==> config.mk <==
export PLATFORM = asap7
export DESIGN_NAME = seven_segment_scan_controller
export DESIGN_NICKNAME = d
export VERILOG_FILES = /design/src/rtl/seven_segment_scan_controller.sv
export SDC_FILE = /design/constraint.sdc
export NUM_CORES = 1
export LEC_CHECK = 0
export ABC_AREA = 1
export BUFFER_PORTS_ARGS = -buffer_cell BUFx2_ASAP7_75t_R
export CELL_PAD_IN_SITES_DETAIL_PLACEMENT = 1
export CELL_PAD_IN_SITES_GLOBAL_PLACEMENT = 1
export CORE_ASPECT_RATIO = 1.75
export CORE_MARGIN = 2.5
export CORE_UTILIZATION = 41
export CORNER = WC
export CTS_CLUSTER_DIAMETER = 30
export DETAILED_ROUTE_END_ITERATION = 6
export PLACE_DENSITY = 0.82
export SYNTH_ARGS = -nofsm -noshare
export SYNTH_HDL_FRONTEND = slang
export SYNTH_SLANG_ARGS = --single-unit
==> constraint.sdc <==
# times in ps, capacitances in fF
create_clock -name clock -period 691 [get_ports clock]
set_input_delay 138.2 -clock clock [delete_from_list [all_inputs] [get_ports clock]]
set_output_delay 138.2 -clock clock [all_outputs]
set_load 5 [all_outputs]
==> src/rtl/seven_segment_scan_controller.sv <==
// Time-multiplexed seven-segment scanner with a shadow/active glyph buffer swapped at frame boundaries.
// Optional leading-zero suppression is enabled by defining SEVEN_SEG_LZ_BLANK_EN.
module seven_segment_scan_controller #(
    parameter int N_DIGITS     = 4,
    parameter int DIGIT_CYCLES = 1000,
    parameter int BLANK_CYCLES = 16
) (
    input  logic                        clock,
    input  logic                        reset,
    input  logic                        wr_en,
    input  logic [$clog2(N_DIGITS)-1:0] wr_idx,
    input  logic [4:0]                  wr_data,
    input  logic                        commit,
    output logic                        commit_pending,
    output logic [6:0]                  abcdefg,
    output logic [N_DIGITS-1:0]         digit_en,
    output logic                        frame_start
);

    localparam int IDX_W   = $clog2(N_DIGITS);
    localparam int MAX_CYC = (DIGIT_CYCLES > BLANK_CYCLES) ? DIGIT_CYCLES : BLANK_CYCLES;
    localparam int CNT_W   = $clog2(MAX_CYC + 1);
    localparam logic [4:0] GLYPH_BLANK = 5'h10;

    typedef enum logic {
        ST_SHOW,
        ST_BLANK
    } state_t;

    state_t             state, state_nxt;
    logic [IDX_W-1:0]   idx, idx_nxt;
    logic [CNT_W-1:0]   cnt, cnt_nxt;
    logic [4:0]         shadow [N_DIGITS];
    logic [4:0]         active [N_DIGITS];
    logic [4:0]         view   [N_DIGITS];
    logic [N_DIGITS-1:0] lz_mask;
    logic               boundary;
    logic               swap;
    logic               wr_ok;
    logic [4:0]         code_nxt;
    logic [6:0]         seg_nxt;
    logic [N_DIGITS-1:0] en_nxt;
    logic               pending_nxt;

    function automatic logic [6:0] decode(input logic [4:0] code);
        logic [6:0] seg;
        seg = 7'b0000000;
        if (!code[4]) begin
            case (code[3:0])
                4'h0: seg = 7'b1111110;
                4'h1: seg = 7'b0110000;
                4'h2: seg = 7'b1101101;
                4'h3: seg = 7'b1111001;
                4'h4: seg = 7'b0110011;
                4'h5: seg = 7'b1011011;
                4'h6: seg = 7'b1011111;
                4'h7: seg = 7'b1110000;
                4'h8: seg = 7'b1111111;
                4'h9: seg = 7'b1111011;
                4'hA: seg = 7'b1110111;
                4'hB: seg = 7'b0011111;
                4'hC: seg = 7'b1001110;
                4'hD: seg = 7'b0111101;
                4'hE: seg = 7'b1001111;
                default: seg = 7'b1000111;
            endcase
        end
        return seg;
    endfunction

    // Scan sequencing: each phase counts 0..LEN-1, then hands over.
    always_comb begin
        state_nxt = state;
        idx_nxt   = idx;
        cnt_nxt   = cnt + 1'b1;
        case (state)
            ST_SHOW: begin
                if (cnt == CNT_W'(DIGIT_CYCLES - 1)) begin
                    state_nxt = ST_BLANK;
                    cnt_nxt   = '0;
                end
            end
            default: begin
                if (cnt == CNT_W'(BLANK_CYCLES - 1)) begin
                    state_nxt = ST_SHOW;
                    cnt_nxt   = '0;
                    idx_nxt   = (idx == IDX_W'(N_DIGITS - 1)) ? '0 : idx + 1'b1;
                end
            end
        endcase
    end

    // The frame boundary is the register edge that enters SHOW of digit 0.
    always_comb begin
        boundary = (state == ST_BLANK) && (state_nxt == ST_SHOW) && (idx_nxt == '0);
        swap     = boundary && commit_pending;
        wr_ok    = wr_en && (int'(wr_idx) < N_DIGITS);
        for (int i = 0; i < N_DIGITS; i++) begin
            view[i] = swap ? shadow[i] : active[i];
        end
    end

`ifdef SEVEN_SEG_LZ_BLANK_EN
    logic lz_run;
    always_comb begin
        lz_run  = 1'b1;
        lz_mask = '0;
        for (int i = N_DIGITS - 1; i >= 1; i--) begin
            lz_run     = lz_run && (view[i] == 5'h00);
            lz_mask[i] = lz_run;
        end
    end
`else
    always_comb begin
        lz_mask = '0;
    end
`endif

    // Outputs are precomputed from the next state so the registered pins line up with the FSM.
    always_comb begin
        code_nxt = lz_mask[idx_nxt] ? GLYPH_BLANK : view[idx_nxt];
        seg_nxt  = (state_nxt == ST_SHOW) ? decode(code_nxt) : 7'b0000000;
        en_nxt   = (state_nxt == ST_SHOW) ? (N_DIGITS'(1) << idx_nxt) : '0;
        pending_nxt = commit_pending;
        if (swap) begin
            pending_nxt = 1'b0;
        end
        if (commit) begin
            pending_nxt = 1'b1;
        end
    end

    always_ff @(posedge clock) begin
        if (reset) begin
            state          <= ST_BLANK;
            idx            <= IDX_W'(N_DIGITS - 1);
            cnt            <= '0;
            commit_pending <= 1'b0;
            abcdefg        <= 7'b0000000;
            digit_en       <= '0;
            frame_start    <= 1'b0;
            // NOTE: the glyph buffers are reset on purpose so a reset always blanks the display.
            for (int i = 0; i < N_DIGITS; i++) begin
                shadow[i] <= GLYPH_BLANK;
                active[i] <= GLYPH_BLANK;
            end
        end else begin
            state          <= state_nxt;
            idx            <= idx_nxt;
            cnt            <= cnt_nxt;
            commit_pending <= pending_nxt;
            abcdefg        <= seg_nxt;
            digit_en       <= en_nxt;
            frame_start    <= boundary;
            for (int i = 0; i < N_DIGITS; i++) begin
                active[i] <= view[i];
            end
            // Swap reads the old shadow, so a same-edge write lands only in shadow.
            if (wr_ok) begin
                shadow[wr_idx] <= wr_data;
            end
        end
    end

endmodule
; ---- Word level (Yosys, flattened, before mapping)
; Memories as Yosys holds them, arrays and structs flattened. A register that Yosys moved wholly into a read port is not among the register bits.
; Cells that the tools add are included.
[word_totals]
output_inout_bits = 13
n_memories = 3
ff_bits = 19
romBits = 112
word_cells = 65
input_bits = 11
mem_bits_rw = 40
[classes]
add_sub_neg = 2
bitwise = 6
shifts = 1
magnitude_cmp = 2
n_eq_ne = 3
n_reduce_logical = 8
n_mux = 34
[mem_list]
columns = memory, words, word_bits, rd, rd_clocked_by_memory_dff, wr, line
row1 = (no name shown), 16, 7, 1, 1, 0, 49  ; case (code[3:0])
row2 = active, 4, 5, 4, 0, 4, 34  ; logic [4:0] active [N_DIGITS];
row3 = shadow, 4, 5, 4, 0, 4, 33  ; logic [4:0] shadow [N_DIGITS];
[ops]
columns = operator, n
row1 = 5-bit 2-to-1 mux, 12
row2 = 10-bit 2-to-1 mux, 3
row3 = 1-bit 2-to-1 mux, 13
row4 = 10-bit by 1-bit adder with 10-bit output (second input constant), 1
row5 = 5-bit binary-select mux with 2-bit select, 1
row6 = 10-bit equality test (second input constant), 1
row7 = 10-bit by 4-bit equality test with 1-bit output (second input constant), 1
row8 = 2-bit 2-to-1 mux, 4
row9 = 5-bit OR reduction, 1
row10 = 1-bit OR, 4
row11 = 1-bit by 2-bit left shift with 4-bit output (first input constant), 1
row12 = 3-bit greater-or-equal comparator (second input constant), 1
row13 = 1-bit logical AND, 3
row14 = 2-bit by 3-bit < comparator with 1-bit output (second input constant), 1
row15 = 2-bit inverter with 3-bit output, 1
row16 = 3-bit OR reduction, 1
row17 = 2-bit by 1-bit adder with 2-bit output (second input constant), 1
row18 = 1-bit binary-select mux with 2-bit select, 1
row19 = 2-bit equality test (second input constant), 1
row20 = 2-bit logical NOT, 1
row21 = 2-bit nonzero test, 1
row22 = 2-bit OR reduction, 1
row23 = 1-bit inverter, 1

; ---- Depth between registers and ports, before layout
[logic_depth]
depth_word = 13
ltp_mapped = 16
ltp_nobuf = 15

; ---- Least setup slack after synthesis
; OpenSTA, ideal clock, no wires.
[synth_timing]
path_kind = reg2reg
startpoint = register cnt[0]
endpoint = register abcdefg[3]
arrival_ps = 575.7
slack_ps = 86.0
path_stages_with_launch = 17
setup_ps = 29.3
t_required_ps = 661.7
n_path_buf = 2
period_less_slack_ps = 605.0
path_cell_list = DFFHQNx1 > NOR2x2 > NAND2x2 > NOR2x2 > AND3x1 > INVx1 > AOI21x1 > INVx3 > BUFx12f > AOI21x1 > OAI21x1 > NAND2x2 > BUFx6f > OAI21x1 > OAI21x1 > NOR2x1 > NOR2x2
[synth_via]
elab_chain_cells = 13
elab_cells_between_ends = 24
classes_between = eq/ne: 2 / mux: 15 / bitwise: 2 / reduce/logical: 5
[synth_rtl]
columns = element, line
row1 = from (decl), 32  ; logic [CNT_W-1:0] cnt, cnt_nxt;
row2 = from (signal assigned), 150  ; cnt <= cnt_nxt;
row3 = 10-bit equality test / 10-bit by 4-bit equality test with 1-bit output (equally long branches), "78, 84"
row4 = 1-bit 2-to-1 mux (on tied branches), "78, 84"
row5 = 1-bit 2-to-1 mux, 76  ; case (state)
row6 = 1-bit inverter, n/a
row7 = 1-bit logical AND (2 in a row), 95  ; boundary = (state == ST_BLANK) && (state_nxt == ST_SHOW) && (idx_nxt == '0);
row8 = 1-bit logical AND, 96  ; swap = boundary && commit_pending;
row9 = 5-bit 2-to-1 mux, 99  ; view[i] = swap ? shadow[i] : active[i];
row10 = 5-bit binary-select mux with 2-bit select, 121  ; code_nxt = lz_mask[idx_nxt] ? GLYPH_BLANK : view[idx_nxt];
row11 = 5-bit 2-to-1 mux (implied by the code) (2 in a row), 121
row12 = 5-bit 2-to-1 mux, 121
row13 = 3-bit OR reduction (no line), n/a
row14 = to (decl), 15  ; output logic [6:0] abcdefg,
; Several ways; a longest one is shown, not always the timed one. The select of a mux whose other input is x is not followed.
; A chain may end at the register's enable or synchronous reset.

; ---- Final worst setup path
[layout_timing]
startpoint = register cnt[3]
endpoint = register abcdefg[3]
; The elaborated chain is that of the path after synthesis.

==> results.txt <==
Total power density per cell area: 3390 nW/um^2. The path class of the tightest hold or removal check is input pin to flip-flop. Yosys attributes the largest share of cell area to DFFHQNx1_ASAP7_75t_R (38%), AOI21x1_ASAP7_75t_R (9.6%), NAND2x1_ASAP7_75t_R (6.8%). The run gives 396 as the number of standard cells after synthesis. The data required time at the worst endpoint is 763 ps, and the total standard cell area after synthesis is 50.0 um^2. Clock tree synthesis inserted a total of 9 buffers.

The total via count in the routed design is 3115. After clock tree synthesis, the flow added hold-fix buffers numbering 0. The post-route minimum period is 643 ps, and the number of cells on the worst reg-to-reg path is 13.

For the net count after synthesis, the log shows 407. Dividing the final minimum period by the clock period gives 93.1%. The peak fanout along the critical path is 19, and the share of layout cells above drive strength 1 is 19.4%. The share of the Yosys chip area taken by registers is 38.5%. The final worst-path setup slack is 48.0 ps, and the die outline area is 262 um^2.

STA classifies the critical path endpoint as a flip-flop. For the total of cells resized after clock tree synthesis, the log shows 0. Derived from the worst setup path, the maximum achievable clock frequency is 1.56 GHz. The tightest hold path in the finished design has a slack of 81.0 ps. The number of levels in the clock H-tree was 3; the standard cell core area was 118 um^2. The CTS sink count came out at 66. Once the floorplan was initialized, standard cells occupied 42.3% of the core. Count of state elements after synthesis: 66. Entering global routing, the biggest net connects 26 pins. The cell type with the highest aggregate area in the netlist is DFFHQNx1_ASAP7_75t_R. After filler insertion, the fill cell instance count of the layout stands at 806. The max-slew violation count is 0. Setup violations remaining at the end of the flow were counted as 0. The later pin in the worst-skew pair is clocked with a latency of 93 ps. Worst setup slack after placement: 52.8 ps. The top cell types in the final layout, fill and taps aside, are INVx1_ASAP7_75t_R (66), DFFHQNx1_ASAP7_75t_R (66), AOI21x1_ASAP7_75t_R (41).

The count of different cell masters after synthesis is 29, and the overall die width is 13.3 um. After clock tree synthesis, the clock-pin slew on the worst setup and hold paths is 37 ps. For this design the static power due to leakage is 0.691 uW.

The tools report the number of setup buffers added after CTS as 0. Setup repair after global routing left no endpoint under its margin. Along the worst hold path, the cell count comes to 3. The routability congestion estimate from global placement came out at 0.554. Number of detailed-route iterations in the first pass: 4.

0 antenna diodes ended up in the layout. The peak ir drop on the vdd network is 0.00103 V. The total grt overflow came out at 0. Cell at the root of the clock tree: BUFx4_ASAP7_75t_R. The run finished with clean final reports. TritonCTS built the clock tree. For the final database, setup skew stands at 7.03 ps. The number of global-route vias before repair is 3205, and the standard-cell row count is 53. The die extent in y works out to 19.6 um. The count of buffers added on input and output ports is 23. The run gives 0 as the final hold violation count. The run gives 24 as the top-level I/O count.

The routed wire length was 909 um. The max-capacitance violation count is 0, and the share of the synthesized area in the top cell type is 38.5%. At the worst endpoint, the arrival time is 715 ps. Cells fill 47.9% of the core in the end. For this run, the post-layout net count is 433.

Total of warnings raised by yosys: 1. The tools report the post-route antenna net violation count as 0. The tightest slew margin relative to the limit is 49.4%, and the via density per instance is 5.84. In this run the deepest clock path goes through 2 buffers. The first global-routing pass estimated 1520 um of wire. Once detailed placement completed, the half-perimeter wirelength came to 737 um. Area growth from synthesis to layout: 13.2%.

The post-detailed-route wirelength per cell is 1.71 um. The kind of critical path is flip-flop to flip-flop. The number of violations reported at the end of detailed-routing iteration 0 is 47. The mean cell area of the mapped netlist is 0.126 um^2.

Adding up every negative setup slack in the final design gives 0 ps. The transition time at the pin with the least slew margin works out to 162 ps. STA classifies the critical path startpoint as a flip-flop. For this run, design rule violations remaining after detail routing come to 0. In the global route stage, overall resource usage came out at 4.45%.
cells by family after synthesis:
| family | count (synthesis) | synth area share [%] |
|---|---|---|
| XOR/XNOR | 1 | 0.321 |
| flip-flops | 66 | 38.5 |
| AND/OR/NAND/NOR | 133 | 27.2 |
| AO/OA/AOI/OAI | 110 | 24.8 |
| buffers and inverters | 86 | 9.18 |
flip-flops by register name, summed over array words and instances, names as in the netlist:
| name | cells |
|---|---|
| abcdefg | 7 |
| active | 20 |
| cnt | 10 |
| commit_pending | 1 |
| digit_en | 4 |
| frame_start | 1 |
| idx | 2 |
| shadow | 20 |
| state | 1 |
power by group:
| group | internal (uW) | switching (uW) |
|---|---|---|
| combinational | 3.02 | 5.75 |
| clock | 56.5 | 33.7 |
| sequential | 90.8 | 1.43 |
path summary, 6_finish.rpt:
kind	slack (ps)	to	start
max	48	abcdefg[3]	cnt[3]
min reg2reg	83	shadow[0][4]	shadow[0][4]
min	81	shadow[3][0]	wr_data[0]
max reg2reg	48	abcdefg[3]	cnt[3]
final cells by class:
cell class                      instances  area, um^2  share of cell area (%)
Clock buffer                           14        2.41                    4.25
Multi-Input combinational cell        244        26.2                    46.3
Timing Repair Buffer                   30        2.29                    4.04
Inverter                               71        3.21                    5.67
Sequential cell                        66        19.2                    34.0
Tap cell                              106        3.09                    5.46
Clock inverter                          2       0.190                   0.335
synth_stat cells:
cell and number:
NAND2x1_ASAP7_75t_R 39, NAND2x2_ASAP7_75t_R 4, OA21x2_ASAP7_75t_R 10, AOI21x1_ASAP7_75t_R 41, BUFx6f_ASAP7_75t_R 1, AO21x1_ASAP7_75t_R 20
AND3x1_ASAP7_75t_R 23, INVx2_ASAP7_75t_R 2, AOI22x1_ASAP7_75t_R 2, NAND3x2_ASAP7_75t_R 1, OR3x1_ASAP7_75t_R 1, AO22x1_ASAP7_75t_R 12
NAND3x1_ASAP7_75t_R 12, INVx1_ASAP7_75t_R 67, DFFHQNx1_ASAP7_75t_R 66, AOI221x1_ASAP7_75t_R 1, BUFx12f_ASAP7_75t_R 1, BUFx4f_ASAP7_75t_R 1
AND5x1_ASAP7_75t_R 1, NOR2x1_ASAP7_75t_R 33, OR2x2_ASAP7_75t_R 2, AND2x2_ASAP7_75t_R 6, NOR2x2_ASAP7_75t_R 8, INVx3_ASAP7_75t_R 2
XOR2x2_ASAP7_75t_R 1, BUFx2_ASAP7_75t_R 12, OAI21x1_ASAP7_75t_R 24, AND4x1_ASAP7_75t_R 1, NOR3x1_ASAP7_75t_R 2
stage by stage:
stage	cell area [um^2]	instances	power [uW]
floorplan	50.0	396	103
global placement	54.0	517	105
detailed placement	54.0	517	105
CTS	56.6	533	193
global route	56.6	533	197
finish	56.6	533	192
routing by layer:
| metal | wire length (um) | up-vias | track usage, % |
|---|---|---|---|
| M5 | 22 | 0 | 1.56 |
| M4 | 47 | 15 | 1.77 |
| M2 | 314 | 1709 | 7.85 |
| M6 | 0 | 0 | 0 |
| M3 | 524 | 65 | 10.2 |
| M7 | 0 | - | 0 |
| M1 | - | 1326 | - |
critical path: stages (launching register included):
cell and delay (ps):
DFFHQNx1_ASAP7_75t_R 111, INVx1_ASAP7_75t_R 42, NAND3x2_ASAP7_75t_R 47, NOR3x1_ASAP7_75t_R 53
NAND3x1_ASAP7_75t_R 39, BUFx3_ASAP7_75t_R 73, NOR2x1_ASAP7_75t_R 47, OAI21x1_ASAP7_75t_R 31
AOI21x1_ASAP7_75t_R 27, NOR2x2_ASAP7_75t_R 44, NOR2x1_ASAP7_75t_R 39, NAND2x1_ASAP7_75t_R 25
NAND2x1_ASAP7_75t_R 22, NOR2x2_ASAP7_75t_R 16
Note: power is estimated with default switching activity, not from simulation.
